==> config.mk <==
export PLATFORM = ihp-sg13g2
export DESIGN_NAME = prach_uplane_arbiter
export DESIGN_NICKNAME = d
export VERILOG_FILES = /design/src/rtl/prach_pkg.sv /design/src/rtl/prach_rr_pick.sv /design/src/rtl/prach_uplane_arbiter.sv
export SDC_FILE = /design/constraint.sdc
export NUM_CORES = 1
export LEC_CHECK = 0
export ABC_AREA = 0
export ABC_CLOCK_PERIOD_IN_PS = 1500
export CELL_PAD_IN_SITES_DETAIL_PLACEMENT = 2
export CELL_PAD_IN_SITES_GLOBAL_PLACEMENT = 2
export CORE_AREA = 18 18 413 416
export DETAILED_ROUTE_END_ITERATION = 8
export DIE_AREA = 0 0 431 434
export DONT_BUFFER_PORTS = 1
export PLACE_DENSITY = 0.48
export SETUP_SLACK_MARGIN = 0.15
export SLEW_MARGIN = 10
export SYNTH_ARGS = -nofsm -noshare
export SYNTH_HDL_FRONTEND = slang
export SYNTH_HIERARCHICAL = 1
export SYNTH_SLANG_ARGS = --single-unit
export TNS_END_PERCENT = 10
==> constraint.sdc <==
create_clock -name clk_eth_xran -period 1.5 [get_ports clk_eth_xran]
set_input_delay 0.075 -clock clk_eth_xran [delete_from_list [all_inputs] [get_ports clk_eth_xran]]
set_output_delay 0.075 -clock clk_eth_xran [all_outputs]
set_load 0.02 [all_outputs]
==> src/rtl/prach_pkg.sv <==
// Shared types and constants for the PRACH U-plane datapath.
package prach_pkg;

  localparam int unsigned DATA_W = 128;
  localparam int unsigned HDR_W  = 120;

  // Low byte of ecpriSeqid: E-bit set, subsequence number 0.
  localparam logic [7:0] ECPRI_SEQ_LSB = 8'h80;

  // ORAN U-plane sideband carried alongside each packet (first field is MSB).
  typedef struct packed {
    logic [15:0] size;
    logic [15:0] pc_id;
    logic [15:0] seq_id;
    logic        dataDirection;
    logic [2:0]  payloadVersion;
    logic [3:0]  filterIndex;
    logic [7:0]  frameId;
    logic [3:0]  subframeId;
    logic [5:0]  slotID;
    logic [5:0]  symbolid;
    logic [11:0] sectionId;
    logic        rb;
    logic        symInc;
    logic [9:0]  startPrb;
    logic [7:0]  numPrb;
    logic [7:0]  udCompHdr;
  } prach_uplane_hdr_t;

  typedef enum logic [0:0] {
    IDLE = 1'b0,
    BUSY = 1'b1
  } arb_state_e;

endpackage

==> src/rtl/prach_rr_pick.sv <==
// Combinational round-robin picker: first requester after ptr, wrapping modulo N.
module prach_rr_pick #(
  parameter int unsigned N  = 4,
  parameter int unsigned IW = 3
) (
  input  logic [N-1:0]  req,
  input  logic [IW-1:0] ptr,
  output logic          gnt_valid,
  output logic [IW-1:0] gnt_idx
);

  // Scan farthest-to-nearest so the nearest requester after ptr is the last write.
  always_comb begin
    gnt_valid = 1'b0;
    gnt_idx   = '0;
    for (int unsigned k = N; k >= 1; k--) begin
      int unsigned idx;
      idx = (int'(ptr) + k) % N;
      if (req[idx]) begin
        gnt_valid = 1'b1;
        gnt_idx   = IW'(idx);
      end
    end
  end

endmodule

==> src/rtl/prach_uplane_arbiter.sv <==
// Packet-level round-robin merge of N_SRC PRACH framer streams onto one U-plane TX port.
module prach_uplane_arbiter
  import prach_pkg::*;
#(
  parameter int unsigned N_SRC    = 4,
  parameter logic [7:0]  SEQ_INIT = 8'd0
) (
  input  logic                    clk_eth_xran,
  input  logic                    rst_eth_xran_n,
  input  logic [N_SRC*DATA_W-1:0] avst_sink_data,
  input  logic [N_SRC-1:0]        avst_sink_valid,
  input  logic [N_SRC-1:0]        avst_sink_startofpacket,
  input  logic [N_SRC-1:0]        avst_sink_endofpacket,
  output logic [N_SRC-1:0]        avst_sink_ready,
  input  logic [N_SRC*HDR_W-1:0]  sink_hdr,
  output logic [DATA_W-1:0]       avst_source_u_data,
  output logic                    avst_source_u_valid,
  output logic                    avst_source_u_startofpacket,
  output logic                    avst_source_u_endofpacket,
  input  logic                    avst_source_u_ready,
  output logic [15:0]             tx_u_size,
  output logic [15:0]             tx_u_pc_id,
  output logic [15:0]             tx_u_seq_id,
  output logic                    tx_u_dataDirection,
  output logic [2:0]              tx_u_payloadVersion,
  output logic [3:0]              tx_u_filterIndex,
  output logic [7:0]              tx_u_frameId,
  output logic [3:0]              tx_u_subframeId,
  output logic [5:0]              tx_u_slotID,
  output logic [5:0]              tx_u_symbolid,
  output logic [11:0]             tx_u_sectionId,
  output logic                    tx_u_rb,
  output logic                    tx_u_symInc,
  output logic [9:0]              tx_u_startPrb,
  output logic [7:0]              tx_u_numPrb,
  output logic [7:0]              tx_u_udCompHdr,
  output logic [2:0]              grant_id,
  output logic                    proto_err
);

  localparam int unsigned IW = 3;

  arb_state_e        state_q, state_d;
  logic [IW-1:0]     rr_ptr;
  logic [7:0]        seq_cnt [N_SRC];
  prach_uplane_hdr_t hdr_q, win_hdr, new_hdr;
  logic [7:0]        win_seq;
  logic [N_SRC-1:0]  cand;
  logic [N_SRC-1:0]  stray;
  logic              pick_valid;
  logic [IW-1:0]     pick_idx;
  logic              grant_en, drop_seen, eop_xfer;
  logic [DATA_W-1:0] own_data;
  logic              own_valid, own_sop, own_eop;

  assign cand  = avst_sink_valid & avst_sink_startofpacket;
  assign stray = avst_sink_valid & ~avst_sink_startofpacket;

  prach_rr_pick #(.N(N_SRC), .IW(IW)) u_pick (
    .req       (cand),
    .ptr       (rr_ptr),
    .gnt_valid (pick_valid),
    .gnt_idx   (pick_idx)
  );

  // Select the current owner's stream and the IDLE winner's header/sequence number.
  always_comb begin
    own_data  = '0;
    own_valid = 1'b0;
    own_sop   = 1'b0;
    own_eop   = 1'b0;
    win_hdr   = '0;
    win_seq   = '0;
    for (int unsigned i = 0; i < N_SRC; i++) begin
      if (grant_id == IW'(i)) begin
        own_data  = avst_sink_data[i*DATA_W +: DATA_W];
        own_valid = avst_sink_valid[i];
        own_sop   = avst_sink_startofpacket[i];
        own_eop   = avst_sink_endofpacket[i];
      end
      if (pick_idx == IW'(i)) begin
        win_hdr = sink_hdr[i*HDR_W +: HDR_W];
        win_seq = seq_cnt[i];
      end
    end
    // Upstream seq_id is replaced by the arbiter-owned counter.
    new_hdr        = win_hdr;
    new_hdr.seq_id = {win_seq, ECPRI_SEQ_LSB};
  end

  // State register.
  always_ff @(posedge clk_eth_xran) begin
    if (!rst_eth_xran_n) state_q <= IDLE;
    else                 state_q <= state_d;
  end

  // Next state, pass-through muxing and handshake steering.
  always_comb begin
    state_d                     = state_q;
    avst_sink_ready             = '0;
    avst_source_u_data          = '0;
    avst_source_u_valid         = 1'b0;
    avst_source_u_startofpacket = 1'b0;
    avst_source_u_endofpacket   = 1'b0;
    grant_en                    = 1'b0;
    drop_seen                   = 1'b0;
    eop_xfer                    = 1'b0;
    unique case (state_q)
      IDLE: begin
        if (pick_valid) begin
          grant_en = 1'b1;
          state_d  = BUSY;
        end else begin
          // Orphan mid-packet beats are flushed so they cannot block arbitration.
          avst_sink_ready = stray;
          drop_seen       = |stray;
        end
      end
      BUSY: begin
        avst_source_u_data          = own_data;
        avst_source_u_valid         = own_valid;
        avst_source_u_startofpacket = own_sop;
        avst_source_u_endofpacket   = own_eop;
        for (int unsigned i = 0; i < N_SRC; i++) begin
          if (grant_id == IW'(i)) avst_sink_ready[i] = avst_source_u_ready;
        end
        if (own_valid && avst_source_u_ready && own_eop) begin
          eop_xfer = 1'b1;
          state_d  = IDLE;
        end
      end
      default: state_d = IDLE;
    endcase
  end

  // Grant bookkeeping, sideband latch, sequence counters and sticky error.
  always_ff @(posedge clk_eth_xran) begin
    if (!rst_eth_xran_n) begin
      grant_id  <= '0;
      rr_ptr    <= IW'(N_SRC - 1);
      hdr_q     <= '0;
      proto_err <= 1'b0;
      for (int unsigned i = 0; i < N_SRC; i++) seq_cnt[i] <= SEQ_INIT;
    end else begin
      if (grant_en) begin
        grant_id <= pick_idx;
        rr_ptr   <= pick_idx;
        hdr_q    <= new_hdr;
      end
      if (drop_seen) proto_err <= 1'b1;
      if (eop_xfer) begin
        for (int unsigned i = 0; i < N_SRC; i++) begin
          if (grant_id == IW'(i)) seq_cnt[i] <= seq_cnt[i] + 8'd1;
        end
      end
    end
  end

  assign tx_u_size           = hdr_q.size;
  assign tx_u_pc_id          = hdr_q.pc_id;
  assign tx_u_seq_id         = hdr_q.seq_id;
  assign tx_u_dataDirection  = hdr_q.dataDirection;
  assign tx_u_payloadVersion = hdr_q.payloadVersion;
  assign tx_u_filterIndex    = hdr_q.filterIndex;
  assign tx_u_frameId        = hdr_q.frameId;
  assign tx_u_subframeId     = hdr_q.subframeId;
  assign tx_u_slotID         = hdr_q.slotID;
  assign tx_u_symbolid       = hdr_q.symbolid;
  assign tx_u_sectionId      = hdr_q.sectionId;
  assign tx_u_rb             = hdr_q.rb;
  assign tx_u_symInc         = hdr_q.symInc;
  assign tx_u_startPrb       = hdr_q.startPrb;
  assign tx_u_numPrb         = hdr_q.numPrb;
  assign tx_u_udCompHdr      = hdr_q.udCompHdr;

endmodule

Yosys cells after proc, flatten, opt, wreduce, memory -nomap -nowiden
Memories as Yosys holds them, arrays and structs flattened. Cells that the tools add are included.

Equal/unequal tests: 6. Mux-type cells: 79. Bitwise gates (word level): 8. Multiply operators: 0. Reductions and logical operators: 5. Shift-type cells: 0. Div/mod/pow operators: 0. Magnitude comparators: 4. Add/sub/neg operators: 8.

Operators by type and width (count): 128-bit 2-to-1 mux (5); 120-bit 2-to-1 mux (4); 8-bit 2-to-1 mux (8); 1-bit 2-to-1 mux (51); 8-bit by 1-bit adder with 8-bit output (second input constant) (4); 2-bit by 3-bit < comparator with 1-bit output (second input constant) (4); 4-bit AND (2); 1-bit binary-select mux with 2-bit select (4); 2-bit == test (second input constant) (4); 2-bit 2-to-1 mux (4); 4-bit case mux with 2 select lines (1); 3-bit zero test (2); 2-bit by 1-bit adder with 2-bit output (second input constant) (2); 2-bit adder (second input constant) (2); 2-bit by 1-bit == test with 1-bit output (second input constant) (2); 4-bit 2-to-1 mux (1); 4-bit NOT (1); 1-bit bitwise OR (4); 4-bit OR reduction (1); 1-bit logical AND (2); 1-bit case mux with 2 select lines (1); 1-bit NOT (1).

Memory bits (writable): 32. Memory bits (read-only): 0. Bits in latches: 0. Word-level logic and storage cells: 131. Output and inout bits: 259. Bits of input ports: 1007. Flip-flop bits (word level): 119. Memories: 1.

Memories: seq_cnt (depth 4, width 8, read ports 4, clocked after memory_dff 0, write ports 4, RTL line prach_uplane_arbiter.sv:45) `logic [7:0] seq_cnt [N_SRC];`.

Depth between registers and ports, before layout
Gate-level depths: netlist of run 1.

Depth in word-level cells: 13. Mapped depth: 10.

Cells and area by module
Netlist of run 1, hierarchy kept.

Modules (own cells, without submodules): prach_uplane_arbiter (cells an instance 1258, times used 1, area an instance 21521.1 um^2); prach_rr_pick (cells an instance 17, times used 1, area an instance 156.0 um^2).

Worst setup path before layout of run 1
Ideal clock, no wire load.

Kind: reg2reg. Start: reg rr_ptr[1]. End: reg hdr_q (netlist bit tx_u_frameId[0]). Stages on the path, launching flop included: 9. Period minus slack after synthesis: 1.411 ns. Data required time: 1.376 ns. Library setup time: 0.124 ns. Path buffers: 2. Arrival: 1.287 ns. Slack: 0.089 ns. Cells stage by stage: dfrbpq_1 -> mux2_1 -> a22oi_1 -> o21ai_1 -> buf_2 -> buf_1 -> mux4_1 -> a22oi_1 -> nor2_1.

Longest elaborated chain between the ends: 12. Elaborated cells between the ends (all ways): 30.

Ends and longest elaborated chain: from (decl) (RTL line prach_uplane_arbiter.sv:44) `logic [IW-1:0] rr_ptr;`; from (signal assigned) (RTL line prach_uplane_arbiter.sv:140) `rr_ptr <= IW'(N_SRC - 1);`; from (signal assigned) (RTL line prach_uplane_arbiter.sv:147) `rr_ptr <= pick_idx;`; 2-bit by 1-bit adder with 2-bit output (RTL line prach_rr_pick.sv:18) `idx = (int'(ptr) + k) % N;`; 1-bit binary-select mux with 2-bit select (RTL line prach_rr_pick.sv:19) `if (req[idx]) begin`; 1-bit 2-to-1 mux (implied by the code) (RTL line prach_rr_pick.sv:19); 2-bit 2-to-1 mux (3 in series) (RTL line prach_rr_pick.sv:19); 2-bit 2-to-1 mux * (RTL line prach_rr_pick.sv:19); via pick_idx[0] (RTL line prach_uplane_arbiter.sv:51) `logic [IW-1:0] pick_idx;`; 3-bit zero test (RTL line prach_uplane_arbiter.sv:81) `if (pick_idx == IW'(i)) begin`; 120-bit 2-to-1 mux (3 in series) (RTL line prach_uplane_arbiter.sv:81); 120-bit 2-to-1 mux * (RTL line prach_uplane_arbiter.sv:81); to (signal assigned) (RTL line prach_uplane_arbiter.sv:148) `hdr_q <= new_hdr;`; to (decl) (RTL line prach_uplane_arbiter.sv:46) `prach_uplane_hdr_t hdr_q, win_hdr, new_hdr;`.

Mark *: on every way through the listed nets, which the timed path passes. The rest lies on a longest branch. The select of a mux whose other input is x is not followed. A chain may end at the register's enable or synchronous reset.

==> results of run 1 <==
==> repair_timing <==
action	in CTS	in global routing
gates resized for setup	260	107
hold buffers	1	0
pin swaps	152	104
setup buffers	35	34
hold endpoints to repair	14	0
setup endpoints to repair	278	279
==> kinds of logic after synthesis <==
family,count (synthesis),share of synthesized area (%)
muxes,128,21.2
buffers and inverters,186,7.83
xor gates and xnor gates,1,0.0670
and+or+nand+nor,253,10.3
AOI/OAI and AO/OA,552,26.1
other,3,0.100
DFF,152,34.4
==> worst register-to-register path: stages (launching register included) <==
cell	delay (ns)
dfrbpq_2	0.19
nor2b_2	0.14
buf_1	0.11
buf_1	0.07
buf_1	0.07
buf_1	0.06
buf_2	0.07
buf_2	0.07
buf_2	0.07
buf_8	0.07
nand4_1	0.11
buf_2	0.13
buf_1	0.08
nor4_2	0.12
mux2_1	0.19
==> cell usage in the layout, fill, tap and decap left out, drive strengths merged, types with 8 or more instances in the layout <==
cell type  count
o21ai         24
tiehi        152
tielo          8
and2          23
nand2         24
a22oi        371
nor4           9
buf          594
nand4         10
nor2         131
mux4         114
a21oi        157
inv           21
dfrbpq       152
nand3         11
mux2          14
or3           15
==> worst max-delay path by stage <==
stage	endpoint	slack [ns]	cells past startpoint
floorplan	tx_u_frameId[0]$_SDFFE_PN0P_	0.09	8
global placement	tx_u_udCompHdr[4]$_SDFFE_PN0P_	-0.20	11
detailed placement	avst_source_u_data[107]	-0.30	11
CTS	avst_source_u_data[105]	-0.23	11
global route	avst_source_u_data[105]	-0.31	11
finish	seq_cnt[2][5]$_SDFFCE_PN0P_	-0.18	14
==> cell type report <==
class                           count  area, um2  share of cell area (%)
Clock inverter                      8       43.5                   0.131
Sequential cell                   152       7450                    22.4
Inverter                           13       72.6                   0.218
Multi-Input combinational cell    934      13000                    38.9
Clock buffer                       49       2220                    6.68
Timing Repair Buffer              546       9360                    28.1
Tie cell                          160       1160                    3.49
==> routing by layer <==
layer | part of all wire [%] | global-route usage [%]
Metal2 | 52 | 20.6
Metal3 | 41 | 12.4
Metal4 | 6.2 | 1.62
Metal5 | 0.51 | 0.106
==> flip-flops by register name, indices dropped and copies added, names as in the netlist, 4 cells and up <==
register	cells
tx_u_seq_id	9
tx_u_size	16
tx_u_symbolid	6
tx_u_numPrb	8
tx_u_udCompHdr	8
seq_cnt	32
tx_u_frameId	8
tx_u_filterIndex	4
tx_u_sectionId	12
tx_u_startPrb	10
tx_u_slotID	6
tx_u_subframeId	4
tx_u_pc_id	16
==> through the flow <==
step | instances | hold slack (ns) | setup TNS, ns
5_1_grt | 1862 | 0.0178 | -35.83
2_1_floorplan | 1432 | 0.274 | 0
3_5_place_dp | 1733 | 0.199 | -21.79
3_3_place_gp | 1726 | 0.193 | -15.78
4_1_cts | 1826 | 0.0170 | -14.15
6_report | 1862 | 0.0704 | -11.04
==> report_power, final <==
group	switching [mW]	total [mW]	internal, mW
sequential	0.248	6.01	5.76
clock	1.81	6.56	4.74
combinational	2.08	4.74	2.66
total	4.13	17.3	13.2
==> impl_metrics.py, run 1 <==
metrics = {
    "outcome": {
        "status": "complete, but fails checks",
        "violations": "max-fanout violations, negative setup slack",
    },
    "layout": {
        "final_core_util_pct": 21.2,
        "fin_area_um2": 33300,
        "fillers": 11200,
        "antenna_cells": 0,
        "area_delta_synth_final_pct": 53.4,
        "fin_nets": 2863,
        "layout-drive-gt1-share_pct": 28.5,
    },
    "routing": {
        "via_per_inst": 7.57,
        "vias": 14100,
        "dr_wl_metal3_mm": 53.6,
        "routed_wl_mm": 130,
        "firstDrtPassIters": 5,
        "wl_per_cell_um": 69.6,
        "wl_metal4_mm": 8.05,
        "wl_metal2_mm": 67.3,
        "drt_iter0_drc": 1068,
        "postRouteAntennaNets": 0,
        "route.detailed.drc": 0,
    },
    "synth": {
        "ys_seq_elements": 152,
        "synth_top_area_share_pct": 34.4,
        "synth.distinct_cells": 36,
        "syn_avg_cell_area_um2": 17.0,
        "synthCells": 1275,
        "synth-main-ff-cell": "dfrbpq_1",
        "ys_warn_count": 4,
        "synth_top_area_cell": "dfrbpq_1",
        "synth_area_leaders": "dfrbpq_1, mux4_1, a22oi_1",
        "yosysMostFrequentCell": "a22oi_1",
        "ys_seq_area_share_pct": 34.4,
        "syn_area_um2": 21700,
        "netlist_top_cells_count": "a22oi_1, a21oi_1, dfrbpq_1, nor2_1, mux4_1",
    },
    "power": {
        "total_power_mw": 17.3,
        "cellLeakagePower_nw": 7980,
        "p_per_area_nw_per_um2": 520,
        "max-vdd-ir-drop_uv": 6800,
    },
    "sta": {
        "hold_viol_final": 0,
        "rsz0062_at_grt": "yes",
        "drv_fanout": 1,
        "fin_crit_sh_pct": 112,
        "period_minus_slack_ns": 1.68,
        "worst_pin_slew_ns": 0.299,
        "skew_ns": 0.00815,
        "setup_slack_ns": -0.185,
        "slew_headroom_pct": 88.1,
        "drv_slew": 0,
        "finalSetupViolations": 138,
        "fmax_mhz": 594,
    },
    "critical_path": {
        "reg2reg_depth": 14,
        "worstSetupStartpoint": "grant_id[1]$_SDFFE_PN0P_",
        "crit_path_frequent_cell": "buf_1",
        "cpPeakStageDelay_ns": 0.19,
        "crit_path_end_kind": "flop",
        "crit_path_max_fanout": 4,
        "start_kind": "flop",
        "crit_required_ns": 1.68,
        "r2r_end": "seq_cnt[2][5]$_SDFFCE_PN0P_",
        "path_cells": "nor2b_2, buf_1, buf_1, buf_1, buf_1, buf_2, buf_2, buf_2, buf_8, nand4_1, buf_2, buf_1, nor4_2, mux2_1",
        "reg2reg_from": "grant_id[1]$_SDFFE_PN0P_",
        "criticalPathCategory": "flop to flop",
        "rrSetupSlack_ns": -0.18,
        "worst_ep_arrival_time_ns": 1.87,
        "crit_buf_inv": 10,
        "cp_slowest_cell": "dfrbpq_2",
        "cp_top_family": "buffers and inverters",
    },
    "run": {
        "max_cap_viol_count": 0,
    },
    "clock_network": {
        "cts.sinks": 152,
        "cts_tree": "done",
        "htreeDepth": 5,
        "clk_latency_ns": 0.30,
        "cts_root_buf": "buf_16",
        "path_clk_slew_ns": 0.02,
        "max-clock-path-buffers": 3,
        "numCtsBuffers": 49,
    },
    "floorplanning": {
        "die_h_um": 434,
        "coreArea_um2": 157000,
        "io-pin-count": 1266,
        "die_area_um2": 187000,
        "num_rows": 105,
        "die_w_um": 431,
        "num_tap_cells": 0,
        "start_util_pct": 13.9,
    },
    "global_routing": {
        "overflow": 0,
        "grt_antenna_before_repair": 7,
        "grt_max_degree": 17,
        "grt_pass1_wl_mm": 166,
        "grt_pass1_vias": 14700,
        "grtUsageTotal_pct": 8.46,
    },
    "worst_hold_path": {
        "min_from": "avst_source_u_ready",
        "hold_end": "seq_cnt[3][2]$_SDFFCE_PN0P_",
        "min_path_type": "input pin to flop",
        "hold_depth": 4,
    },
    "placement": {
        "dp_slack_ns": -0.302,
        "placed_area_um2": 27400,
        "gp_congestion": 0.910,
        "dp_hpwl_mm": 115,
        "io_buffers": 0,
    },
}
Note: power is estimated with default switching activity, not from simulation.
==> inputs of run 2 (changes only) <==
ABC_AREA = 1   (was 0)
CORE_AREA = 18 18 416 419   (was 18 18 413 416)
DIE_AREA = 0 0 434 437   (was 0 0 431 434)
PLACE_DENSITY = 0.49   (was 0.48)
==> run 2 against run 1 <==
The run ends with negative hold slack, max-fanout violations, negative setup slack unresolved. Routed wire length is 27% higher. Sequential power is 41% higher. Core utilization is 4.1 points higher. Clock power is 1% higher. Highest routed layer unchanged. Setup slack worse by 0.27 ns. Total power is 79% higher. Fmax is 14% lower. Critical path depth is 4 higher. Register-to-register slack worse by 0.27 ns.
==> impl_metrics.py, run 2 <==
metrics = {
    "outcome": {
        "status": "complete, but fails checks",
        "violations": "negative hold slack, max-fanout violations, negative setup slack",
    },
    "placement": {
        "dp_slack_ns": -0.538,
        "io_buffers": 0,
        "gp_congestion": 0.730,
        "dp_hpwl_mm": 135,
    },
    "worst_hold_path": {
        "min_path_type": "input pin to flop",
    },
    "routing": {
        "postRouteAntennaNets": 0,
        "firstDrtPassIters": 5,
        "routed_wl_mm": 164,
        "via_per_inst": 7.17,
        "route.detailed.drc": 0,
        "drt_iter0_drc": 1787,
        "vias": 18300,
        "wl_per_cell_um": 64.4,
    },
    "synth": {
        "ys_warn_count": 4,
        "syn_avg_cell_area_um2": 13.3,
        "yosysMostFrequentCell": "a22oi_1",
        "synth_area_leaders": "dfrbpq_1, a22oi_1, a21oi_1",
        "synthCells": 1587,
        "ys_seq_elements": 152,
        "synth_top_area_share_pct": 35.3,
        "synth_top_area_cell": "dfrbpq_1",
        "synth.distinct_cells": 28,
        "netlist_top_cells_count": "a22oi_1, a21oi_1, dfrbpq_1, buf_1, o21ai_1",
        "ys_seq_area_share_pct": 35.3,
        "synth-main-ff-cell": "dfrbpq_1",
        "syn_area_um2": 21100,
    },
    "floorplanning": {
        "num_rows": 105,
        "coreArea_um2": 158000,
        "start_util_pct": 13.4,
        "die_h_um": 437,
        "die_w_um": 434,
        "io-pin-count": 1266,
        "num_tap_cells": 0,
        "die_area_um2": 190000,
    },
    "global_routing": {
        "grtUsagemetal2_pct": 24.1,
        "grt_pass1_wl_mm": 208,
        "overflow": 0,
        "grtUsageTotal_pct": 10.5,
        "grt_max_degree": 116,
        "top_usage_layer": "Metal2",
        "grt_use_metal3_pct": 17.0,
        "grt_util_metal4_pct": 1.23,
        "grt_pass1_vias": 18000,
        "grt_antenna_before_repair": 14,
    },
    "sta": {
        "timing.hold.ws_ns": -0.0487,
        "skew_ns": 0.00735,
        "rsz0062_at_grt": "yes",
        "setup_slack_ns": -0.459,
        "fmax_mhz": 510,
        "hold_viol_final": 24,
        "drv_slew": 0,
        "finalSetupViolations": 201,
        "worst_pin_slew_ns": 0.448,
        "drv_fanout": 1,
        "slew_headroom_pct": 82.1,
        "period_minus_slack_ns": 1.96,
        "fin_crit_sh_pct": 131,
    },
    "critical_path": {
        "crit_path_end_kind": "flop",
        "worst_ep_arrival_time_ns": 2.12,
        "criticalPathCategory": "flop to flop",
        "start_kind": "flop",
        "crit_required_ns": 1.66,
        "crit_path_max_fanout": 7,
    },
    "layout": {
        "layout-drive-gt1-share_pct": 28.8,
        "mostFrequentLayoutCell": "a22oi_1",
        "multiInputGateArea_um2": 12900,
        "largest_reg_flops": 32,
        "fin_nets": 3547,
        "most-common-layout-cells": "a22oi_1, dlygate4sd3_1, buf_8",
        "regArea_um2": 7460,
        "antenna_cells": 0,
        "area_delta_synth_final_pct": 88.9,
        "regMostFlops": "seq_cnt",
        "fillers": 11100,
    },
    "clock_network": {
        "path_clk_slew_ns": 0.02,
        "clk_latency_ns": 0.29,
        "cts_tree": "done",
        "cts_root_buf": "buf_16",
        "cts.sinks": 152,
        "max-clock-path-buffers": 3,
        "numCtsBuffers": 49,
        "htreeDepth": 5,
    },
    "run": {
        "max_cap_viol_count": 0,
    },
    "power": {
        "max-vdd-ir-drop_uv": 12900,
        "p_per_area_nw_per_um2": 778,
        "cellLeakagePower_nw": 7760,
    },
}
==> run 2: cell count changes in the layout (fill, tap and decap cells not counted), sizes merged, moves of 17 or more <==
cell         before  now
a221oi            0   85
a21o              0   33
dlygate4sd3       1  275
o21ai            24  121
nor2b             5   93
inv              21   60
mux4            114    0
xnor2             0   17
nand3            11   41
nand2            24  113
a22oi           371  308
buf             594  696
nor2            131   42
a21oi           157  307
==> run 2: area by class of cell <==
cell class                      count  area share, %
Multi-Input combinational cell   1205           32.4
Sequential cell                   152           18.7
Inverter                           52          0.868
Tie cell                          160           2.91
Clock inverter                      8          0.109
Timing Repair Buffer              920           39.5
Clock buffer                       51           5.60
==> run 2: cell families after synthesis <==
| logic type | count (synthesis) | synth area share [%] |
|---|---|---|
| AO/OA/AOI/OAI | 854 | 42.1 |
| other | 3 | 0.103 |
| AND/OR/NAND/NOR | 326 | 12.9 |
| buffers and inverters | 227 | 7.87 |
| XOR/XNOR | 25 | 1.72 |
| flip-flops | 152 | 35.3 |
==> run 2: where the power goes <==
group / switching (mW) / internal [mW] / total, mW
logic: 7.87 / 8.08 / 15.9
registers: 1.52 / 6.94 / 8.46
clock network: 1.87 / 4.76 / 6.63
==> run 2: layer usage <==
metal	up-vias	part of all wire [%]	routed length [um]
Metal3	890	45	73200
Metal2	9423	48	79300
Metal4	65	6.0	9850
Metal1	7898	-	-
Metal5	-	1.1	1780
==> run 2: final timing paths <==
| check | start | end | slack, ns | cells after the start |
|---|---|---|---|---|
| worst min register to register | seq_cnt[3][5]$_SDFFCE_PN0P_ | seq_cnt[3][5]$_SDFFCE_PN0P_ | 0.29 | 2 |
| worst min-delay path | rst_eth_xran_n | tx_u_pc_id[9]$_SDFFE_PN0P_ | -0.05 | 2 |
| worst max-delay path | rr_ptr[0]$_SDFFE_PN1P_ | tx_u_udCompHdr[5]$_SDFFE_PN0P_ | -0.46 | 18 |
| worst max register to register | rr_ptr[0]$_SDFFE_PN1P_ | tx_u_udCompHdr[5]$_SDFFE_PN0P_ | -0.46 | 18 |
==> run 2: timing repair <==
item / CTS / global route
pin swaps: 154 / 98
setup endpoints to repair: 286 / 286
endpoints found under the hold margin: 92 / 5
cloned: 0 / 0
setup buffers: 45 / 24
hold buffers: 271 / 4
resized for setup: 365 / 142
==> run 2: critical path, stage by stage (launching register included) <==
cell and delay, ns:
dfrbpq_2 0.21, buf_8 0.09, nand2_2 0.04, nand2_2 0.05, buf_2 0.09, o21ai_1 0.10
nand2b_1 0.09, o21ai_1 0.05, buf_2 0.14, buf_8 0.09, nor2_2 0.03, nand2_2 0.07
buf_8 0.11, buf_16 0.09, buf_16 0.07, nor2b_2 0.04, a21o_1 0.15, a221oi_1 0.19
a21oi_1 0.12
==> run 2: per-stage QoR <==
step | std cells | TNS [ns] | util, % | power, mW | instance area, um2
6_report | 2548 | -43.00 | 25.3 | 31.0 | 39900
5_1_grt | 2548 | -73.58 | 25.3 | 32.3 | 39900
4_1_cts | 2520 | -48.63 | 24.4 | 29.5 | 38400
3_5_place_dp | 2145 | -52.77 | 18.3 | 20.6 | 28800
3_3_place_gp | 2137 | -41.78 | 18.2 | 20.4 | 28800
2_1_floorplan | 1744 | 0 | - | 12.8 | 22400
==> inputs of run 3 (changes only) <==
SKIP_LAST_GASP = 1   (was default)
==> run 3 against run 2 <==
The run still ends with negative hold slack, max-fanout violations, negative setup slack unresolved. Critical path type unchanged. Count of clock-buffer cells in the layout did not move. Largest power group unchanged. Register-to-register slack barely moved. Clock skew rose by 0.00092 ns. Global-route usage barely moved. Highest routed layer unchanged.
==> impl_metrics.py, run 3 (synthesis results as in run 2) <==
metrics = {
    "floorplanning": {
        "die_h_um": 437,
        "die_area_um2": 190000,
        "coreArea_um2": 158000,
        "start_util_pct": 13.4,
        "num_rows": 105,
        "io-pin-count": 1266,
        "num_tap_cells": 0,
        "die_w_um": 434,
    },
    "run": {
        "max_cap_viol_count": 0,
    },
    "global_routing": {
        "grt_max_degree": 116,
        "grt_pass1_wl_mm": 208,
        "grt_antenna_before_repair": 15,
        "grtUsageTotal_pct": 10.5,
        "grt_pass1_vias": 18000,
        "overflow": 0,
    },
    "sta": {
        "worst_pin_slew_ns": 0.442,
        "drv_fanout": 1,
        "setup_tns_ns": -60.19,
        "fmax_mhz": 514,
        "timing.hold.ws_ns": -0.0441,
        "fin_crit_sh_pct": 130,
        "setup_slack_ns": -0.447,
        "rsz0062_at_grt": "yes",
        "period_minus_slack_ns": 1.95,
        "hold_viol_final": 20,
        "slew_headroom_pct": 82.4,
        "skew_ns": 0.00827,
        "drv_slew": 0,
        "finalSetupViolations": 256,
    },
    "routing": {
        "firstDrtPassIters": 5,
        "via_per_inst": 7.19,
        "postRouteAntennaNets": 0,
        "wl_metal4_mm": 10.7,
        "vias": 18300,
        "wl_per_cell_um": 64.0,
        "drt_iter0_drc": 1737,
        "dr_wl_metal3_mm": 73.3,
        "wl_metal2_mm": 77.4,
        "route.detailed.drc": 0,
        "routed_wl_mm": 163,
    },
    "layout": {
        "layout-drive-gt1-share_pct": 22.4,
        "largest_reg_flops": 32,
        "area_delta_synth_final_pct": 82.4,
        "fin_area_um2": 38500,
        "fin_cells": 2548,
        "regMostFlops": "seq_cnt",
        "mostFrequentLayoutCell": "a22oi_1",
        "fin_nets": 3546,
        "most-common-layout-cells": "a22oi_1, dlygate4sd3_1, a21oi_1",
    },
    "power": {
        "cellLeakagePower_nw": 7800,
        "p_int_mw": 19.1,
        "p_per_area_nw_per_um2": 780,
        "switching_share_pct": 36.4,
        "max-vdd-ir-drop_uv": 12000,
        "total_power_mw": 30.1,
        "pwr-share-comb_pct": 49.7,
        "seqPwrFrac_pct": 28.1,
        "power.switching_mw": 11.0,
        "pwr-share-clk_pct": 22.1,
    },
    "worst_hold_path": {
        "hold_end": "tx_u_size[8]$_SDFFE_PN0P_",
        "min_path_type": "input pin to flop",
        "min_from": "rst_eth_xran_n",
        "hold_depth": 2,
    },
    "placement": {
        "io_buffers": 0,
        "post-place-cells": 2145,
        "placed_area_um2": 28800,
        "gp_congestion": 0.730,
        "dp_hpwl_mm": 135,
    },
    "clock_network": {
        "max-clock-path-buffers": 3,
        "htreeDepth": 5,
        "path_clk_slew_ns": 0.02,
        "numCtsBuffers": 49,
        "cts_tree": "done",
        "cts_root_buf": "buf_16",
        "clk_latency_ns": 0.29,
        "cts.sinks": 152,
    },
    "critical_path": {
        "reg2reg_depth": 17,
        "crit_path_max_fanout": 8,
        "rrSetupSlack_ns": -0.45,
        "crit_required_ns": 1.66,
        "reg2reg_from": "rr_ptr[0]$_SDFFE_PN1P_",
        "worst_ep_arrival_time_ns": 2.11,
        "r2r_end": "tx_u_startPrb[2]$_SDFFE_PN0P_",
        "criticalPathCategory": "flop to flop",
        "crit_path_end_kind": "flop",
        "start_kind": "flop",
    },
    "outcome": {
        "status": "complete, but fails checks",
        "violations": "negative hold slack, max-fanout violations, negative setup slack",
    },
}
run 3: changes by cell type in the layout (fill, tap and decap cells not counted), sizes merged:
cell,before,now
antennanp,0,1
buf,696,695
run 3: area by class of cell:
class                   count  area [um2]
flip-flops and latches    152        7460
diodes                      1        5.44
tie cells                 160        1160
clock buffers              51        2240
inverters                  52         337
multi-input cells        1205       12400
fillers                 11200      119000
repair buffers            919       14900
clock inverters             8        43.5
run 3: worst max path at each step:
stage | end | start | slack, ns
6_report | tx_u_startPrb[2]$_SDFFE_PN0P_ | rr_ptr[0]$_SDFFE_PN1P_ | -0.45
5_1_grt | tx_u_subframeId[3]$_SDFFE_PN0P_ | rr_ptr[0]$_SDFFE_PN1P_ | -0.54
4_1_cts | tx_u_payloadVersion[1]$_SDFFE_PN0P_ | rr_ptr[0]$_SDFFE_PN1P_ | -0.37
3_5_place_dp | tx_u_slotID[3]$_SDFFE_PN0P_ | rr_ptr[0]$_SDFFE_PN1P_ | -0.54
3_3_place_gp | tx_u_payloadVersion[1]$_SDFFE_PN0P_ | rr_ptr[0]$_SDFFE_PN1P_ | -0.43
2_1_floorplan | tx_u_frameId[1]$_SDFFE_PN0P_ | rr_ptr[0]$_SDFFE_PN1P_ | 0.14
run 3: what timing repair did:
action / 4_1_cts / 5_1_grt
hold endpoints to repair: 93 / 3
endpoints found under the setup margin: 286 / 286
hold buffers: 273 / 2
setup buffers: 45 / 23
resized for setup: 155 / 123
pin swaps: 63 / 54
run 3: worst max-delay path, stage by stage, from the launching register on:
cell	delay [ns]
dfrbpq_2	0.23
buf_2	0.10
nand2_2	0.04
nand2_2	0.07
buf_8	0.09
o21ai_1	0.09
nand2b_1	0.07
o21ai_1	0.05
buf_2	0.15
buf_8	0.10
nor2_2	0.03
nand2_2	0.07
buf_8	0.11
inv_8	0.05
buf_16	0.08
buf_16	0.08
a221oi_1	0.26
a21oi_1	0.13
run 3: stage by stage:
stage / setup WS, ns / util [%] / hold slack (ns)
6_report: -0.447 / 24.4 / -0.0441
3_3_place_gp: -0.433 / 18.2 / 0.238
4_1_cts: -0.368 / 23.6 / 0.000124
2_1_floorplan: 0.137 / - / 0.229
3_5_place_dp: -0.538 / 18.3 / 0.240
5_1_grt: -0.538 / 24.4 / -0.0000600
run 3: metal layers:
layer   GRT usage (%)  part of all wire [%]  vias up
Metal1              -                     -     7885
Metal2           24.3                    47     9373
Metal3           16.9                    45     1008
Metal4           1.24                   6.5       50
Metal5          0.396                   1.1        -
run 3: power by group through the flow:
stage               registers, mW  clock network [mW]  logic [mW]
global placement             8.52                   0        11.9
finish                       8.46                6.65        15.0
CTS                          8.49                6.68        13.6
global route                 8.58                6.90        15.8
detailed placement           8.52                   0        12.1
floorplan                    7.84                   0        4.96
